File: config.mk
export PLATFORM = ihp-sg13g2
export DESIGN_NAME = draw_cmd_scheduler_flat
export DESIGN_NICKNAME = d
export VERILOG_FILES = /design/src/rtl/draw_cmd_scheduler_pkg.sv /design/src/rtl/draw_cmd_scheduler_if.sv /design/src/rtl/draw_cmd_scheduler_fifo.sv /design/src/rtl/draw_cmd_scheduler.sv /design/src/flat_wrapper.sv
export SDC_FILE = /design/constraint.sdc
export NUM_CORES = 1
export LEC_CHECK = 0
export BUFFER_PORTS_ARGS = -buffer_cell sg13g2_buf_1
export CAP_MARGIN = 20
export CORE_MARGIN = 20
export CORE_UTILIZATION = 54
export CTS_CLUSTER_SIZE = 7
export DETAILED_ROUTE_END_ITERATION = 7
export PLACE_DENSITY = 0.77
export SLEW_MARGIN = 20
export SYNTH_ARGS = -nofsm -noshare
export SYNTH_HDL_FRONTEND = slang
export SYNTH_SLANG_ARGS = --single-unit
File: constraint.sdc
create_clock -name clk -period 1.5 [get_ports clk]
set_input_delay 0.075 -clock clk [delete_from_list [all_inputs] [get_ports clk]]
set_output_delay 0.075 -clock clk [all_outputs]
set_load 0.03 [all_outputs]
File: src/rtl/draw_cmd_scheduler_pkg.sv
// Shared definitions for the draw command scheduler: pixel geometry, engine mode
// encodings, scheduler state encoding and the command normalisation helper.
package draw_cmd_scheduler_pkg;

  localparam int unsigned PIXEL_X_WIDTH  = 10;
  localparam int unsigned PIXEL_Y_WIDTH  = 9;
  localparam int unsigned PIXEL_X_MAX    = 639;
  localparam int unsigned PIXEL_Y_MAX    = 479;
  localparam int unsigned COLOR_ID_WIDTH = 8;
  localparam int unsigned TMO_CNT_WIDTH  = 20;

  typedef logic [PIXEL_X_WIDTH-1:0]  px_x_t;
  typedef logic [PIXEL_Y_WIDTH-1:0]  px_y_t;
  typedef logic [COLOR_ID_WIDTH-1:0] color_t;

  localparam px_x_t XMax = px_x_t'(PIXEL_X_MAX);
  localparam px_y_t YMax = px_y_t'(PIXEL_Y_MAX);

  typedef enum logic [1:0] {
    ModeSetP0        = 2'b00,
    ModeSetP1Start   = 2'b01,
    ModeSetBothStart = 2'b10
  } eng_mode_e;

  typedef enum logic {
    StIdle = 1'b0,
    StWait = 1'b1
  } sched_state_e;

  typedef struct packed {
    px_x_t  x0;
    px_y_t  y0;
    px_x_t  x1;
    px_y_t  y1;
    color_t color;
  } draw_cmd_t;

  // Clamp to the visible area, then order corners so x0 <= x1 and y0 <= y1.
  function automatic draw_cmd_t normalize_cmd(input logic clear, input px_x_t x0, input px_x_t x1,
                                              input px_y_t y0, input px_y_t y1,
                                              input color_t color);
    draw_cmd_t c;
    px_x_t     ax, bx;
    px_y_t     ay, by;
    ax = (x0 > XMax) ? XMax : x0;
    bx = (x1 > XMax) ? XMax : x1;
    ay = (y0 > YMax) ? YMax : y0;
    by = (y1 > YMax) ? YMax : y1;
    c.color = color;
    if (clear) begin
      c.x0 = '0;
      c.y0 = '0;
      c.x1 = XMax;
      c.y1 = YMax;
    end else begin
      c.x0 = (ax <= bx) ? ax : bx;
      c.x1 = (ax <= bx) ? bx : ax;
      c.y0 = (ay <= by) ? ay : by;
      c.y1 = (ay <= by) ? by : ay;
    end
    return c;
  endfunction

endpackage

File: src/rtl/draw_cmd_scheduler_if.sv
// User-side command handshake into the draw command scheduler.
interface draw_cmd_scheduler_if;
  import draw_cmd_scheduler_pkg::*;

  logic   cmd_vld;
  logic   cmd_rdy;
  logic   cmd_type;
  px_x_t  cmd_x0;
  px_x_t  cmd_x1;
  px_y_t  cmd_y0;
  px_y_t  cmd_y1;
  color_t cmd_color;

  modport master (
    output cmd_vld, cmd_type, cmd_x0, cmd_x1, cmd_y0, cmd_y1, cmd_color,
    input  cmd_rdy
  );

  modport slave (
    input  cmd_vld, cmd_type, cmd_x0, cmd_x1, cmd_y0, cmd_y1, cmd_color,
    output cmd_rdy
  );
endinterface

File: src/rtl/draw_cmd_scheduler_fifo.sv
// Synchronous command FIFO with flush; Depth must be a power of two >= 2.
module draw_cmd_scheduler_fifo #(
  parameter int unsigned Width = 8,
  parameter int unsigned Depth = 4
) (
  input  logic                   clk,
  input  logic                   rst,
  input  logic                   push,
  input  logic                   pop,
  input  logic                   flush,
  input  logic [Width-1:0]       wdata,
  output logic [Width-1:0]       rdata,
  output logic                   full,
  output logic                   empty,
  output logic [$clog2(Depth):0] count
);
  localparam int unsigned AddrW = $clog2(Depth);

  logic [Width-1:0] mem_q [Depth];
  logic [AddrW-1:0] wr_ptr_q, rd_ptr_q;
  logic [AddrW:0]   count_q;
  logic             do_push, do_pop;

  assign full    = (count_q == (AddrW + 1)'(Depth));
  assign empty   = (count_q == '0);
  assign count   = count_q;
  assign rdata   = mem_q[rd_ptr_q];
  assign do_push = push && !full && !flush;
  assign do_pop  = pop && !empty && !flush;

  always_ff @(posedge clk or negedge rst) begin
    if (!rst) begin
      wr_ptr_q <= '0;
      rd_ptr_q <= '0;
      count_q  <= '0;
    end else if (flush) begin
      wr_ptr_q <= '0;
      rd_ptr_q <= '0;
      count_q  <= '0;
    end else begin
      if (do_push) wr_ptr_q <= wr_ptr_q + AddrW'(1);
      if (do_pop)  rd_ptr_q <= rd_ptr_q + AddrW'(1);
      unique case ({do_push, do_pop})
        2'b10:   count_q <= count_q + (AddrW + 1)'(1);
        2'b01:   count_q <= count_q - (AddrW + 1)'(1);
        default: count_q <= count_q;
      endcase
    end
  end

  always_ff @(posedge clk) begin
    if (do_push) mem_q[wr_ptr_q] <= wdata;
  end
endmodule

File: src/rtl/draw_cmd_scheduler.sv
// Queues normalised fill/clear commands and hands them to the fill engine one at a
// time, waiting for the engine's done pulse (or a timeout) between commands.
module draw_cmd_scheduler
  import draw_cmd_scheduler_pkg::*;
#(
  parameter int unsigned FIFO_DEPTH     = 4,
  parameter int unsigned TIMEOUT_CYCLES = 310000
) (
  input  logic                        clk,
  input  logic                        rst,
  draw_cmd_scheduler_if.slave         cmd,
  input  logic                        flush,
  input  logic                        err_clr,
  output px_x_t                       eng_x0,
  output px_x_t                       eng_x1,
  output px_y_t                       eng_y0,
  output px_y_t                       eng_y1,
  output logic [1:0]                  eng_mode,
  output color_t                      eng_data,
  output logic                        eng_vld,
  input  logic                        eng_done,
  output logic                        cmd_done,
  output logic                        busy,
  output logic [$clog2(FIFO_DEPTH):0] fifo_count,
  output logic                        err_timeout
);
  localparam logic [TMO_CNT_WIDTH-1:0] TimeoutLast = TMO_CNT_WIDTH'(TIMEOUT_CYCLES - 1);

  sched_state_e             state_q, state_d;
  draw_cmd_t                norm_cmd, fifo_rdata, eng_q;
  logic                     fifo_full, fifo_empty, push;
  logic                     issue, complete, expire;
  logic                     eng_vld_q, cmd_done_q, err_q;
  logic [TMO_CNT_WIDTH-1:0] tmo_cnt_q;

  // Held low during reset so every output except the constant mode reads zero.
  assign cmd.cmd_rdy = rst & ~fifo_full;
  assign push        = cmd.cmd_vld & cmd.cmd_rdy;
  assign norm_cmd    = normalize_cmd(cmd.cmd_type, cmd.cmd_x0, cmd.cmd_x1, cmd.cmd_y0,
                                     cmd.cmd_y1, cmd.cmd_color);

  draw_cmd_scheduler_fifo #(
    .Width ($bits(draw_cmd_t)),
    .Depth (FIFO_DEPTH)
  ) u_fifo (
    .clk   (clk),
    .rst   (rst),
    .push  (push),
    .pop   (issue),
    .flush (flush),
    .wdata (norm_cmd),
    .rdata (fifo_rdata),
    .full  (fifo_full),
    .empty (fifo_empty),
    .count (fifo_count)
  );

  always_ff @(posedge clk or negedge rst) begin
    if (!rst) state_q <= StIdle;
    else      state_q <= state_d;
  end

  always_comb begin
    state_d = state_q;
    unique case (state_q)
      StIdle:  if (!fifo_empty && !flush) state_d = StWait;
      StWait:  if (eng_done || tmo_cnt_q == TimeoutLast) state_d = StIdle;
      default: state_d = StIdle;
    endcase
  end

  // A flush in IDLE drops the head too, so it also blocks the issue.
  always_comb begin
    issue    = 1'b0;
    complete = 1'b0;
    expire   = 1'b0;
    unique case (state_q)
      StIdle: issue = !fifo_empty && !flush;
      StWait: begin
        complete = eng_done;
        expire   = !eng_done && (tmo_cnt_q == TimeoutLast);
      end
      default: ;
    endcase
  end

  always_ff @(posedge clk or negedge rst) begin
    if (!rst) begin
      eng_q      <= '0;
      eng_vld_q  <= 1'b0;
      cmd_done_q <= 1'b0;
      err_q      <= 1'b0;
      tmo_cnt_q  <= '0;
    end else begin
      eng_vld_q  <= issue;
      cmd_done_q <= complete;
      if (issue) eng_q <= fifo_rdata;
      if (expire)       err_q <= 1'b1;
      else if (err_clr) err_q <= 1'b0;
      if (issue) begin
        tmo_cnt_q <= '0;
      end else if (state_q == StWait && tmo_cnt_q != '1) begin
        tmo_cnt_q <= tmo_cnt_q + TMO_CNT_WIDTH'(1);
      end
    end
  end

  assign eng_x0      = eng_q.x0;
  assign eng_y0      = eng_q.y0;
  assign eng_x1      = eng_q.x1;
  assign eng_y1      = eng_q.y1;
  assign eng_data    = eng_q.color;
  assign eng_mode    = ModeSetBothStart;
  assign eng_vld     = eng_vld_q;
  assign cmd_done    = cmd_done_q;
  assign err_timeout = err_q;
  assign busy        = (state_q != StIdle) || !fifo_empty;
endmodule

File: src/flat_wrapper.sv
// flat-port wrapper written by rule: the top's interface ports become plain ports
module draw_cmd_scheduler_flat import draw_cmd_scheduler_pkg::*;
#(
  parameter int unsigned FIFO_DEPTH     = 4,
  parameter int unsigned TIMEOUT_CYCLES = 310000
)
  (clk, rst, flush, err_clr, eng_x0, eng_x1, eng_y0, eng_y1, eng_mode, eng_data, eng_vld, eng_done, cmd_done, busy, fifo_count, err_timeout, cmd_cmd_vld, cmd_cmd_type, cmd_cmd_x0, cmd_cmd_x1, cmd_cmd_y0, cmd_cmd_y1, cmd_cmd_color, cmd_cmd_rdy);
  draw_cmd_scheduler_if cmd_i ();
  input  logic clk;
  input  logic rst;
  input  logic flush;
  input  logic err_clr;
  output px_x_t eng_x0;
  output px_x_t eng_x1;
  output px_y_t eng_y0;
  output px_y_t eng_y1;
  output logic [1:0] eng_mode;
  output color_t eng_data;
  output logic eng_vld;
  input  logic eng_done;
  output logic cmd_done;
  output logic busy;
  output logic [$clog2(FIFO_DEPTH):0] fifo_count;
  output logic err_timeout;
  input wire logic [$bits(cmd_i.cmd_vld)-1:0] cmd_cmd_vld;
  input wire logic [$bits(cmd_i.cmd_type)-1:0] cmd_cmd_type;
  input wire logic [$bits(cmd_i.cmd_x0)-1:0] cmd_cmd_x0;
  input wire logic [$bits(cmd_i.cmd_x1)-1:0] cmd_cmd_x1;
  input wire logic [$bits(cmd_i.cmd_y0)-1:0] cmd_cmd_y0;
  input wire logic [$bits(cmd_i.cmd_y1)-1:0] cmd_cmd_y1;
  input wire logic [$bits(cmd_i.cmd_color)-1:0] cmd_cmd_color;
  output wire logic [$bits(cmd_i.cmd_rdy)-1:0] cmd_cmd_rdy;
  assign cmd_i.cmd_vld = cmd_cmd_vld;
  assign cmd_i.cmd_type = cmd_cmd_type;
  assign cmd_i.cmd_x0 = cmd_cmd_x0;
  assign cmd_i.cmd_x1 = cmd_cmd_x1;
  assign cmd_i.cmd_y0 = cmd_cmd_y0;
  assign cmd_i.cmd_y1 = cmd_cmd_y1;
  assign cmd_i.cmd_color = cmd_cmd_color;
  assign cmd_cmd_rdy = cmd_i.cmd_rdy;
  draw_cmd_scheduler #(.FIFO_DEPTH(FIFO_DEPTH), .TIMEOUT_CYCLES(TIMEOUT_CYCLES)) u_core (.clk(clk), .rst(rst), .cmd(cmd_i), .flush(flush), .err_clr(err_clr), .eng_x0(eng_x0), .eng_x1(eng_x1), .eng_y0(eng_y0), .eng_y1(eng_y1), .eng_mode(eng_mode), .eng_data(eng_data), .eng_vld(eng_vld), .eng_done(eng_done), .cmd_done(cmd_done), .busy(busy), .fifo_count(fifo_count), .err_timeout(err_timeout));
endmodule
Word level (Yosys, flattened, before mapping) --
Memory sizes are Yosys's and may differ from the RTL's. A register that Yosys moved wholly into a read port is not among the register bits. Cells that the tools add are included.
Word-level totals: input bits 53, ROM bits 0, flip-flop bits (word level) 31, logic and storage cells 76, bits in latches 0, output and inout bits 56, memories kept 1, bits in writable memories 184
Operators by class: magnitude comparators 6, equality and inequality tests 5, multiplexer cells 27, shift operators 0, multiply operators 0, divide/modulo/power cells 0, bitwise logic cells 4, $add $sub $neg 5, reduce and logical (&&, ||, !) cells 20
Memories:
- u_core.u_fifo.mem_q | words 4, bits a word 46, read ports 1, clocked after memory_dff 1, write ports 1, RTL line draw_cmd_scheduler_fifo.sv:19 | logic [Width-1:0] mem_q [Depth];
Operators by type and width (number):
- $mux W10 | 4
- $mux W20 | 2
- $mux W38 | 1
- $mux W9 | 4
- $add A20 B1 Y20 const B | 1
- $eq A20 B19 Y1 const B | 1
- $gt A10 B10 Y1 const B | 2
- $ne A20 B20 Y1 const B | 1
- $gt A9 B9 Y1 const B | 2
- $le A10 B10 Y1 | 1
- $le A9 B9 Y1 | 1
- $mux W1 | 9
- $mux W2 | 4
- $reduce_bool A2 Y1 | 4
- $logic_and A1 B1 Y1 | 7
- $pmux W3 S2 | 1
- $logic_not A1 Y1 | 5
- $add A2 B1 Y2 const B | 2
- $add A3 B1 Y3 const B | 1
- $eq A3 B3 Y1 const B | 1
- $logic_not A3 Y1 | 1
- $mux W3 | 1
- $reduce_bool A3 Y1 | 1
- $sub A3 B1 Y3 const B | 1
- 6 further kinds | 9

Longest topological paths before layout --
Gate-level depths: netlist (run 1).
depth after elaboration 9, mapped depth 12, mapped depth without buffers 7

By module --
From an unflattened synthesis (run 1), not the netlist that was laid out.
Unflattened totals: cells, all modules 1014, area, all modules 24292.9 um^2
By module, submodules not included:
- draw_cmd_scheduler_fifo | instances 1, seq. area each 9356.9 um^2, area each 15943.1 um^2, cells each 501
- draw_cmd_scheduler | instances 1, seq. area each 3429.2 um^2, area each 8349.8 um^2, cells each 513

Worst setup path before layout (run 1) --
Ideal clock, no wire load.
path kind reg2reg, start point register u_core.u_fifo.count_q[0] (netlist: u_core.u_fifo.count[0]), end point memory u_core.u_fifo.mem_q[1][45] in the netlist's numbering, stages on the path, launching flop included 10, arrival 1.698 ns, clock period less this slack 1.820 ns, buffers on the path 3, data required time 1.378 ns, library setup time 0.122 ns, setup slack -0.320 ns, path through dfrbpq_1 -> buf_2 -> nor2_1 -> a21oi_1 -> nand2_1 -> nor3_1 -> and2_1 -> buf_1 -> buf_1 -> mux2_1
Between the ends: cells in the longest elaborated chain, start to end 8, elaborated cells between the ends (all ways) 9, those cells by class eq/ne: 1; mux: 2; bitwise: 3; reduce/logical: 3
RTL lines:
- from (decl) | RTL line draw_cmd_scheduler_fifo.sv:21 | logic [AddrW:0] count_q;
- from (signal assigned) | RTL line draw_cmd_scheduler_fifo.sv:44 | 2'b10: count_q <= count_q + (AddrW + 1)'(1);
- from (signal assigned) | RTL line draw_cmd_scheduler_fifo.sv:45 | 2'b01: count_q <= count_q - (AddrW + 1)'(1);
- from (signal assigned) | RTL line draw_cmd_scheduler_fifo.sv:46 | default: count_q <= count_q;
- $eq A3 B3 Y1 | RTL line draw_cmd_scheduler_fifo.sv:24 | assign full = (count_q == (AddrW + 1)'(Depth));
- $not A1 Y1 | RTL line draw_cmd_scheduler.sv:37 | assign cmd.cmd_rdy = rst & ~fifo_full;
- $and A1 B1 Y1 | RTL line draw_cmd_scheduler.sv:37
- named net cmd_cmd_rdy | RTL line flat_wrapper.sv:32 | output wire logic [$bits(cmd_i.cmd_rdy)-1:0] cmd_cmd_rdy;
- $and A1 B1 Y1 | RTL line draw_cmd_scheduler.sv:38 | assign push = cmd.cmd_vld & cmd.cmd_rdy;
- $logic_and A1 B1 Y1 (2 in a row) | RTL line draw_cmd_scheduler_fifo.sv:28 | assign do_push = push && !full && !flush;
- $mux W1 | RTL line draw_cmd_scheduler_fifo.sv:52 | if (do_push) mem_q[wr_ptr_q] <= wdata;
- $mux W1 (not written as such) | RTL line draw_cmd_scheduler_fifo.sv:52
- to (decl) | RTL line draw_cmd_scheduler_fifo.sv:19
The timed path passes the listed nets, and every way through them passes these cells.

Final worst setup path (run 1) --
start point register u_core.tmo_cnt_q[11], end point register u_core.tmo_cnt_q[2]
Between the ends: cells in the longest elaborated chain, start to end 3
RTL lines:
- from (decl) | RTL line draw_cmd_scheduler.sv:34 | logic [TMO_CNT_WIDTH-1:0] tmo_cnt_q;
- from (signal assigned) | RTL line draw_cmd_scheduler.sv:103 | tmo_cnt_q <= tmo_cnt_q + TMO_CNT_WIDTH'(1);
- $ne A20 B20 Y1 | RTL line draw_cmd_scheduler.sv:102 | end else if (state_q == StWait && tmo_cnt_q != '1) begin
- $logic_and A1 B1 Y1 | RTL line draw_cmd_scheduler.sv:102
- $reduce_bool A2 Y1 (no source line)
No other way between the ends. A chain may end at the register's enable or synchronous reset.

==> summary.txt, run 1 <==
sequential share of the synthesized area - 54.8%
PwrDens - 783 nW/um^2
DR vias - 9267
WL final - 43700 um
list of most frequent post-synthesis cells - dfrbpq_1 (261), mux2_1 (150), o21ai_1 (134)
Yosys reg bits - 261
Reg area - 12800 um^2
Hold/Removal Path Class - input pin to flip-flop
Antenna Nets Post-Route - 0
Primary FF master, synth - dfrbpq_1
area of placed instances - 26100 um^2
# setup viols final - 0
Port Buf Inserts - 106
CTS Buf Count - 47
Post-route DRC - 0
compound-gate portion of the synthesized area - 7.62%
Final Max Tran Viols - 0
fmax - 715 MHz
worst slew pin tran - 423 ps
first-pass GRT wire length - 67900 um
DP Cell Count - 1486
DR pass1 iterations - 4
Setup crit end kind - flip-flop
HPWL Detailed - 33300 um
CTS max path bufs - 3
pin count of the biggest net entering global routing - 9
GRT overflow - 0
clk sinks - 261
tap cells - 0
Relative slew margins - 83.1%
CP required - 1660 ps
clk_skew - 7.49 ps
footprint of the multi-input gates - 9470 um^2
share of cells above drive strength 1 - 8.63%
FF-to-FF Start - u_core.tmo_cnt_q[11]$_DFFE_PN0P_
fillcell total - 1886
Clock transition at path regs - 20 ps
later-pin clock latency in the skew report - 300 ps
simple-gate portion of the synthesized area - 12.2%
status - finished, final reports clean
leak pwr - 1080 nW
Hold Startpoint - cmd_cmd_color[7]
Final Hold Vio Count - 0
Mean Syn Cell Area - 20.7 um^2
total power - 22.2 mW
Synth warnings - 1
gpl congestion - 0.548
cell row count - 54
clock root buffer - buf_8
area leader, netlist - dfrbpq_1
vias in the first global route - 9791
overall routing resource usage - 9.34%
initial drt markers - 418
DIE AREA - 61400 um^2
Die X - 248 um
Vias/cell - 5.97
max-fanout violation count - 0
main combinational cell family by area after synthesis - multiplexers
IO Count - 109
post-DR wirelength/cell - 28.1 um
top-count cell post-synth - dfrbpq_1
CP Max Fanout - 6
kind of critical path - flip-flop to flip-flop
Worst Path Arrival - 1560 ps
antenna violations before repair - 0
P&R area growth vs syn - 21.5%
main area contributors after synthesis - dfrbpq_1 (55%), mux2_1 (12%), mux4_1 (7.5%)
final hold slack - 33.2 ps
post-synthesis xor/xnor area fraction - 0.623%
Setup crit start - u_core.tmo_cnt_q[11]$_DFFE_PN0P_
Synth top area share - 54.8%
peak supply drop - 9.34 mV
initial core utilization - 55.1%
Tcrit/Tclk final - 93.3%
final cell count without fillers - 1552
H-tree levels - 3
antenna cell count - 0
Synth Cell Area - 23300 um^2
Layout Nets - 1600
Post-Synthesis Cells - 1126
Tmin final - 1400 ps
Die H - 248 um
mux cell area share after synthesis - 20.0%
CTS tree - done
Core Area - 42300 um^2
library cells used by synthesis - 38
CP Launch Type - flip-flop
cell area after layout - 28300 um^2
max-cap violations - 0
-- routing by layer --
layer,up-vias,track usage (%),wire length (um)
Metal2,4201,24.0,24100
Metal1,4890,-,-
Metal5,-,0,0
Metal4,0,0.128,992
Metal3,176,14.3,18600
-- power by group --
part | switching (mW) | internal, mW
logic | 1.96 | 1.94
clock network | 2.11 | 4.42
registers | 0.484 | 11.3
-- cell usage in the layout, fill, tap and decap left out, types with 9 or more instances in the layout --
cell type,instances
a21oi_1,15
a221oi_1,14
a22oi_1,16
and2_1,14
and3_1,9
buf_1,223
buf_16,41
buf_2,32
buf_4,19
buf_8,12
dfrbpq_1,260
inv_1,50
mux2_1,150
mux2_2,10
mux4_1,46
nand2_1,120
nand2b_1,35
nand3_1,21
nand4_1,11
nor2_1,51
nor2b_1,11
nor3_1,9
o21ai_1,134
tiehi,185
-- sequential cells by signal, indices dropped and copies added (netlist names) --
name / cells
u_core.eng_x0: 10
u_core.eng_data: 8
u_core.eng_y0: 9
u_core.u_fifo.mem_q: 184
u_core.err_timeout: 1
u_core.eng_y1: 9
u_core.eng_vld: 1
u_core.u_fifo.count: 3
u_core.state_q: 1
u_core.tmo_cnt_q: 20
u_core.cmd_done: 1
u_core.eng_x1: 10
u_core.u_fifo.rd_ptr_q: 2
u_core.u_fifo.wr_ptr_q: 2
-- worst max-delay path: stages (launching register included) --
cell and delay (ps):
dfrbpq_1 220, and3_1 180, and3_1 150, nand4_1 140, and2_1 170, buf_1 140
nand3_1 90, nand3_1 90, o21ai_1 70
-- path summary, 6_finish.rpt --
check	endpoint	slack, ps	cells after the start
max	u_core.tmo_cnt_q[2]$_DFFE_PN0P_	100	8
min	u_core.u_fifo.mem_q[0][7]$_DFFE_PP_	30	2
max reg2reg	u_core.tmo_cnt_q[2]$_DFFE_PN0P_	100	8
min reg2reg	u_core.u_fifo.mem_q[1][17]$_DFFE_PP_	280	2
max in group asynchronous	u_core.eng_y0[2]$_DFFE_PN0P_	490	5
min in group asynchronous	u_core.tmo_cnt_q[13]$_DFFE_PN0P_	170	2
-- layout make-up --
type                            instances  share of cell area, %
Multi-Input combinational cell        720                   33.4
Timing Repair Buffer                  281                   8.32
Inverter                               50                  0.961
Sequential cell                       261                   45.1
Tie cell                              186                   4.76
Clock buffer                           54                   7.42
-- kinds of logic after synthesis --
family                    count (synthesis)
AOI/OAI and AO/OA                       183
other                                     2
xor gates and xnor gates                 10
and+or+nand+nor                         321
DFF                                     261
muxes                                   206
buffers and inverters                   143
-- through the flow --
stage                     TNS, ps  util, %  setup WS [ps]
after floorplan             -2050        -          -60.1
after global placement      -4760     61.6          -94.3
after detailed placement    -9680     61.6           -165
after CTS                       0     66.8           77.1
after global routing        -2.72     66.9          -2.72
final                           0     66.9            101
-- timing repair --
action | CTS | global route
hold endpoints to repair | 16 | 1
setup endpoints to repair | 0 | 7
setup buffers | 0 | 4
resized for setup | 0 | 1
hold buffers | 7 | 1
(Power assumes the default switching activity.)
==> run 2, diff against run 1 <==
- PLACE_DENSITY: 0.77 -> 0.76
- SYNTH_HIERARCHICAL: unset -> 1
==> summary.txt, run 2 <==
antenna violations before repair - 0 (unchanged)
max reg flops - 184 (unchanged)
DR vias - 8902 (-3.9%)
Synth top area share - 52.6% (-2.2 points)
largest registers - u_core/u_fifo/mem_q (184), u_core/tmo_cnt_q (20)
Die X - 252 um (+1.7%)
peak supply drop - 14.2 mV (+52%)
sw frac - 19.1% (-1.4 points)
cell row count - 55 (+1.9%)
library cells used by synthesis - 42 (+11%)
Primary FF master, synth - dfrbpq_1
later-pin clock latency in the skew report - 310 ps (about the same)
r2r setup slk - 30 ps (-70 ps)
CTS max path bufs - 3 (unchanged)
Clock power frac - 30.6% (+1.2 points)
largest register by flop count - u_core/u_fifo/mem_q
CTS Buf Count - 47 (unchanged)
list of most frequent post-synthesis cells - dfrbpq_1 (261), mux2_1 (248), nor2_1 (53)
worst slew pin tran - 317 ps (-106 ps)
gpl congestion - 0.550 (+0.46%)
Synth warnings - 5 (+4)
Clock transition at path regs - 20 ps (about the same)
Hold/Removal Path Class - input pin to flip-flop
clk sinks - 261 (unchanged)
CP Max Fanout - 8 (+2)
FF-to-FF Start - u_core/u_fifo/count[1]$_DFFE_PN0P_
Final Hold Vio Count - 0 (unchanged)
total power - 21.4 mW (-3.6%)
Antenna Nets Post-Route - 0 (unchanged)
pre-CTS WS - -259 ps (-93.3 ps)
first-pass GRT wire length - 65900 um (-2.9%)
share of cells above drive strength 1 - 10.6% (+1.9 points)
R2R cell count - 10 (+2)
Final Max Tran Viols - 0 (unchanged)
Port Buf Inserts - 106 (unchanged)
sequential share of the synthesized area - 52.6% (-2.2 points)
Sw Pwr - 4.09 mW (-10%)
WL final - 42400 um (-2.8%)
clock root buffer - buf_8
Reg power frac - 56.2% (+3.2 points)
post-DR wirelength/cell - 28.2 um (+0.35%)
CP required - 1680 ps (+20 ps)
P&R area growth vs syn - 20.8%
antenna cell count - 0 (unchanged)
Tmin final - 1470 ps (+73.9 ps)
kind of critical path - input pin to flip-flop
Hold Startpoint - cmd_cmd_color[7]
area leader, netlist - dfrbpq_1
final hold slack - 27.7 ps (-5.47 ps)
fmax - 679 MHz (-5.0%)
Pint - 17.3 mW (-2.0%)
top-count cell post-synth - dfrbpq_1
initial drt markers - 359 (-14%)
pin count of the biggest net entering global routing - 9 (unchanged)
max-cap violations - 0 (unchanged)
Synth Cell Area - 24300 um^2 (+4.2%)
WHS Path Cells - 2 (unchanged)
most frequent cells in the layout - dfrbpq_1 (259), buf_1 (253), mux2_1 (246)
Worst Path Arrival - 1660 ps (+100 ps)
overall routing resource usage - 8.68% (-0.66 points)
Mean Syn Cell Area - 24.0 um^2 (+16%)
Yosys reg bits - 261 (unchanged)
HPWL Detailed - 32200 um (-3.5%)
Layout Nets - 1552 (-3.0%)
commonest non-fill, non-tap cell in the layout - dfrbpq_1
# setup viols final - 0 (unchanged)
PwrDens - 729 nW/um^2 (-7.0%)
Vias/cell - 5.92 (-0.81%)
DR pass1 iterations - 4 (unchanged)
tap cells - 0 (unchanged)
Setup WS post-layout - 26.7 ps (-73.9 ps)
Relative slew margins - 87.4% (+4.2 points)
Setup crit end kind - flip-flop
Final Util - 66.7% (-0.25 points)
RR Endpoint - u_core/u_fifo/mem_q[3][5]$_DFFE_PP_
leak pwr - 1150 nW (+6.6%)
clk_skew - 7.90 ps (+0.417 ps)
CTS tree - done
GRT overflow - 0 (unchanged)
Gate power share - 13.2% (-4.4 points)
RSZ-0062 raised after global routing - yes
DIE AREA - 63600 um^2 (+3.5%)
main area contributors after synthesis - dfrbpq_1 (53%), mux2_1 (19%), mux4_1 (7.2%)
max-fanout violation count - 0 (unchanged)
Post-Synthesis Cells - 1014 (-9.9%)
status - finished, final reports clean
Post-route DRC - 0 (unchanged)
IO Count - 109 (unchanged)
area of placed instances - 26800 um^2 (+2.7%)
cell area after layout - 29300 um^2 (+3.6%)
Die H - 252 um (+1.7%)
Core Area - 44000 um^2 (+4.0%)
hold path endpoint - u_core/u_fifo/mem_q[3][7]$_DFFE_PP_
vias in the first global route - 9605 (-1.9%)
H-tree levels - 3 (unchanged)
CP Launch Type - input pin
Tcrit/Tclk final - 98.2% (+4.9 points)
initial core utilization - 55.2% (+0.11 points)
==> run 2: cell types whose count changed in the layout (fill, tap and decap cells not counted), sizes merged, moves of 12 or more <==
cell	change
nand2	-97
buf	+48
inv	-21
mux2	+103
a21oi	+13
a22oi	-14
o21ai	-99
nand3	+12
==> run 2: area by class of cell <==
class | instances | area, um^2
Fill cell | 1904 | 14700
Sequential cell | 261 | 12800
Multi-Input combinational cell | 645 | 9850
Timing Repair Buffer | 329 | 3100
Clock buffer | 53 | 2090
Tie cell | 186 | 1350
Inverter | 29 | 172
==> run 2: power groups by stage <==
| stage | logic (mW) | clock network, mW | registers [mW] |
|---|---|---|---|
| floorplan | 1.59 | 0 | 12.4 |
| global placement | 2.75 | 0 | 12.1 |
| detailed placement | 2.79 | 0 | 12.1 |
| CTS | 2.84 | 6.60 | 12.0 |
| global route | 3.08 | 6.85 | 12.2 |
| finish | 2.83 | 6.53 | 12.0 |
==> run 2: critical path, stage by stage <==
cell      delay, ps
buf_1            70
o21ai_1         100
buf_2           130
nor2b_2         150
a221oi_1         90
or3_1           150
a221oi_1        210
a22oi_1         160
buf_2           130
buf_8           100
mux2_2          170
mux2_2          140
==> run 2: worst max-delay path by stage <==
stage	startpoint	to	slack, ps	depth (start not counted)
after CTS	u_core/u_fifo/count[1]$_DFFE_PN0P_	u_core/u_fifo/mem_q[2][37]$_DFFE_PP_	0.4	10
after floorplan	cmd_cmd_x0[7]	u_core/u_fifo/mem_q[0][23]$_DFFE_PP_	-70	13
after global placement	cmd_cmd_x1[8]	u_core/u_fifo/mem_q[0][20]$_DFFE_PP_	-210	12
final	cmd_cmd_x0[7]	u_core/u_fifo/mem_q[0][19]$_DFFE_PP_	30	12
after detailed placement	cmd_cmd_x0[7]	u_core/u_fifo/mem_q[0][19]$_DFFE_PP_	-260	12
after global routing	u_core/u_fifo/count[1]$_DFFE_PN0P_	u_core/u_fifo/mem_q[3][24]$_DFFE_PP_	-50	10
==> run 2: logic make-up after synthesis <==
kind of cell              share of synthesized area, %
DFF                                               52.6
other                                           0.0896
and+or+nand+nor                                   8.96
muxes                                             27.0
xor gates and xnor gates                         0.538
buffers and inverters                             6.82
AOI/OAI and AO/OA                                 3.99
==> run 2: layer usage <==
| metal | vias to the layer above | track usage (%) | wire (um) | share of wire, % |
|---|---|---|---|---|
| Metal1 | 4707 | - | - | - |
| Metal2 | 4091 | 21.1 | 22700 | 54 |
| Metal3 | 104 | 14.3 | 19100 | 45 |
| Metal4 | 0 | 0 | 674 | 1.6 |
| Metal5 | - | 0 | 0 | 0 |
==> run 2: timing repair <==
action / CTS / global route
hold buffers: 7 / 0
endpoints found under the setup margin: 108 / 153
setup buffers: 4 / 11
resized for setup: 3 / 32
pin swaps: 5 / 10
hold endpoints to repair: 13 / 0
cloned: 0 / 0
==> run 2: per-stage QoR <==
stage | std cells | TNS, ps
after detailed placement | 1428 | -23500
final | 1503 | 0
after global placement | 1428 | -17800
after floorplan | 1197 | -3720
after CTS | 1492 | 0
after global routing | 1503 | -1080
==> run 3, diff against run 2 <==
--- a/config.mk
+++ b/config.mk
@@ -6,4 +6,5 @@
 export NUM_CORES = 1
 export LEC_CHECK = 0
+export ABC_AREA = 1
 export BUFFER_PORTS_ARGS = -buffer_cell sg13g2_buf_1
 export CAP_MARGIN = 20
==> constraint.sdc (replaced) <==
create_clock -name clk -period 1.5 [get_ports clk]
set_input_delay 0.45 -clock clk [delete_from_list [all_inputs] [get_ports clk]]
set_output_delay 0.45 -clock clk [all_outputs]
set_load 0.03 [all_outputs]
==> summary.txt, run 3 <==
Metal2 wire length - 28200 um (+24%)
clock root buffer - buf_8
Tcrit/Tclk final - 132% (+34 points)
violated checks - negative setup slack
wire length on Metal3 - 20100 um (+5.3%)
CTS Buf Count - 47 (unchanged)
# setup viols final - 155 (+155)
tap cells - 0 (unchanged)
CTS tree - done
DIE AREA - 62800 um^2 (-1.2%)
worst slew pin tran - 254 ps (-62.6 ps)
Die H - 251 um (-0.61%)
cell row count - 54 (-1.8%)
peak supply drop - 19.4 mV (+37%)
clk sinks - 261 (unchanged)
leak pwr - 964 nW (-16%)
sequential share of the synthesized area - 53.4% (+0.78 points)
most frequent cells in the layout - buf_1 (350), nand2_1 (325), dfrbpq_1 (255)
max reg flops - 184 (unchanged)
commonest non-fill, non-tap cell in the layout - buf_1
list of most frequent post-synthesis cells - nand2_1 (381), dfrbpq_1 (261), o21ai_1 (211)
initial core utilization - 55.8% (+0.58 points)
WL final - 50800 um (+20%)
RSZ-0062 raised after global routing - yes
antenna violations before repair - 0 (unchanged)
Setup crit end kind - flip-flop
max-cap violations - 0 (unchanged)
final hold slack - 286 ps (+259 ps)
Clock power frac - 25.4% (-5.2 points)
footprint of the multi-input gates - 9640 um^2 (-2.1%)
Reg area - 12800 um^2 (about the same)
DR vias - 12211 (+37%)
Port Buf Inserts - 106 (unchanged)
DR pass1 iterations - 5 (+1)
Relative slew margins - 89.9% (+2.5 points)
Setup WS post-layout - -482 ps (-508 ps)
initial drt markers - 789 (+120%)
H-tree levels - 3 (unchanged)
Worst Path Arrival - 2150 ps (+490 ps)
Sw Pwr - 6.30 mW (+54%)
CTS max path bufs - 3 (unchanged)
CP Launch Type - input pin
post-DR wirelength/cell - 24.0 um (-15%)
Pint - 19.7 mW (+14%)
IO Count - 109 (unchanged)
library cells used by synthesis - 32 (-24%)
Hold/Removal Path Class - flip-flop to flip-flop
Yosys reg bits - 261 (unchanged)
Setup TNS Final - -55050 ps (-55050 ps)
HPWL Detailed - 37300 um (+16%)
Post-route DRC - 0 (unchanged)
Tmin final - 1980 ps (+508 ps)
largest register by flop count - u_core/u_fifo/mem_q
Synth Cell Area - 23900 um^2 (-1.5%)
Synth top area share - 53.4% (+0.78 points)
Core Area - 42900 um^2 (-2.5%)
Mean Syn Cell Area - 15.9 um^2 (-34%)
largest registers - u_core/u_fifo/mem_q (184), u_core/tmo_cnt_q (20)
PwrDens - 824 nW/um^2 (+13%)
top-count cell post-synth - nand2_1
Antenna Nets Post-Route - 0 (unchanged)
area leader, netlist - dfrbpq_1
Gate power share - 21.8% (+8.6 points)
antenna cell count - 0 (unchanged)
vias in the first global route - 11995 (+25%)
max-fanout violation count - 0 (unchanged)
fmax - 505 MHz (-26%)
share of cells above drive strength 1 - 18.2% (+7.6 points)
r2r setup slk - -170 ps (-200 ps)
sw frac - 24.3% (+5.1 points)
Final Hold Vio Count - 0 (unchanged)
CP required - 1670 ps (about the same)
DR WL Metal4 - 2560 um (+280%)
Layout Nets - 2166 (+40%)
Synth warnings - 5 (unchanged)
main area contributors after synthesis - dfrbpq_1 (53%), nand2_1 (12%), o21ai_1 (8.0%)
CP Max Fanout - 8 (unchanged)
gpl congestion - 0.500 (-9.2%)
Primary FF master, synth - dfrbpq_1
later-pin clock latency in the skew report - 310 ps (about the same)
Die X - 251 um (-0.61%)
first-pass GRT wire length - 79000 um (+20%)
Final Util - 73.4% (+6.8 points)
CTS Hold Bufs - 0 (-7)
overall routing resource usage - 10.5% (+1.8 points)
Final Max Tran Viols - 0 (unchanged)
Vias/cell - 5.76 (-2.8%)
Post-Synthesis Cells - 1507 (+49%)
fillcell total - 1817 (-4.6%)
Clock transition at path regs - 20 ps (about the same)
GRT overflow - 0 (unchanged)
pin count of the biggest net entering global routing - 9 (unchanged)
clk_skew - 9.12 ps (+1.21 ps)
P&R area growth vs syn - 31.7%
Reg power frac - 52.8% (-3.4 points)
status - finished with violations
kind of critical path - input pin to flip-flop
-- run 3: cell types whose count changed in the layout (fill, tap and decap cells not counted), sizes merged, moves of 10 or more --
| cell | before | now |
|---|---|---|
| a21o | 12 | 1 |
| and3 | 10 | 0 |
| a22oi | 2 | 51 |
| nand2 | 26 | 406 |
| a21oi | 29 | 123 |
| and2 | 18 | 1 |
| nor3 | 14 | 28 |
| buf | 375 | 529 |
| inv | 29 | 120 |
| a221oi | 14 | 0 |
| mux4 | 46 | 0 |
| mux2 | 263 | 47 |
| nor2 | 57 | 70 |
| o21ai | 35 | 211 |
-- run 3: worst paths after layout --
| path | depth (start not counted) | to | start |
|---|---|---|---|
| worst max-delay path | 16 | u_core/u_fifo/mem_q[0][21]$_DFFE_PP_ | cmd_cmd_x1[7] |
| worst min-delay path | 2 | u_core/u_fifo/mem_q[2][41]$_DFFE_PP_ | u_core/u_fifo/mem_q[2][41]$_DFFE_PP_ |
| worst max register to register | 14 | u_core/tmo_cnt_q[15]$_DFFE_PN0P_ | u_core/tmo_cnt_q[2]$_DFFE_PN0P_ |
| worst min register to register | 2 | u_core/u_fifo/mem_q[2][41]$_DFFE_PP_ | u_core/u_fifo/mem_q[2][41]$_DFFE_PP_ |
| max in group asynchronous | 5 | u_core/eng_y0[2]$_DFFE_PN0P_ | rst |
| min in group asynchronous | 3 | u_core/eng_data[4]$_DFFE_PN0P_ | rst |
-- run 3: cell type report --
class / count / share of cell area, %
Sequential cell: 261 / 40.6
Multi-Input combinational cell: 1024 / 30.6
Timing Repair Buffer: 473 / 15.2
Clock buffer: 56 / 6.71
Tie cell: 186 / 4.28
Inverter: 120 / 2.57
-- run 3: kinds of logic (layout without fill, tap and decap cells) --
group | after synthesis | in the layout | share of synthesized area (%)
and+or+nand+nor | 587 | 587 | 19.4
AOI/OAI and AO/OA | 386 | 386 | 15.0
DFF | 261 | 261 | 53.4
buffers and inverters | 219 | 649 | 8.27
muxes | 47 | 47 | 3.56
xor gates and xnor gates | 4 | 4 | 0.243
other | 3 | 186 | 0.0910
-- run 3: power by group through the flow --
stage	combinational [mW]	sequential, mW	clock, mW
after CTS	5.54	13.7	6.62
after detailed placement	5.23	13.8	0
after floorplan	3.23	14.0	0
after global placement	5.05	13.7	0
final	5.67	13.7	6.59
after global routing	6.27	13.9	6.87
-- run 3: stage by stage --
step	total power [mW]	instance area, um^2	setup slack, ps	cells
floorplan	17.3	25600	-298	1690
global placement	18.8	28000	-637	1993
detailed placement	19.0	28000	-716	1993
CTS	25.9	31000	-294	2100
global route	27.0	31500	-576	2120
finish	26.0	31500	-482	2120
-- run 3: critical path: stages --
cell      delay [ps]
buf_16            50
o21ai_1           70
buf_2            110
nand2b_1          70
inv_1             70
a22oi_1          150
nand2_1          120
nor3_2           120
nand3_1          140
nand3_1           90
nand2_2          180
buf_8            130
o21ai_1          120
buf_2            140
inv_4             40
o21ai_1          100
-- run 3: metal layers --
layer	part of all wire, %	global-route usage (%)	vias up
Metal5	0.053	0	-
Metal4	5.0	0.223	4
Metal3	39	15.2	414
Metal2	55	27.9	5559
Metal1	-	-	6234
-- run 3: what timing repair did --
action,CTS,global route
pin swaps,78,79
endpoints found under the setup margin,156,169
resized for setup,102,65
setup buffers,52,24
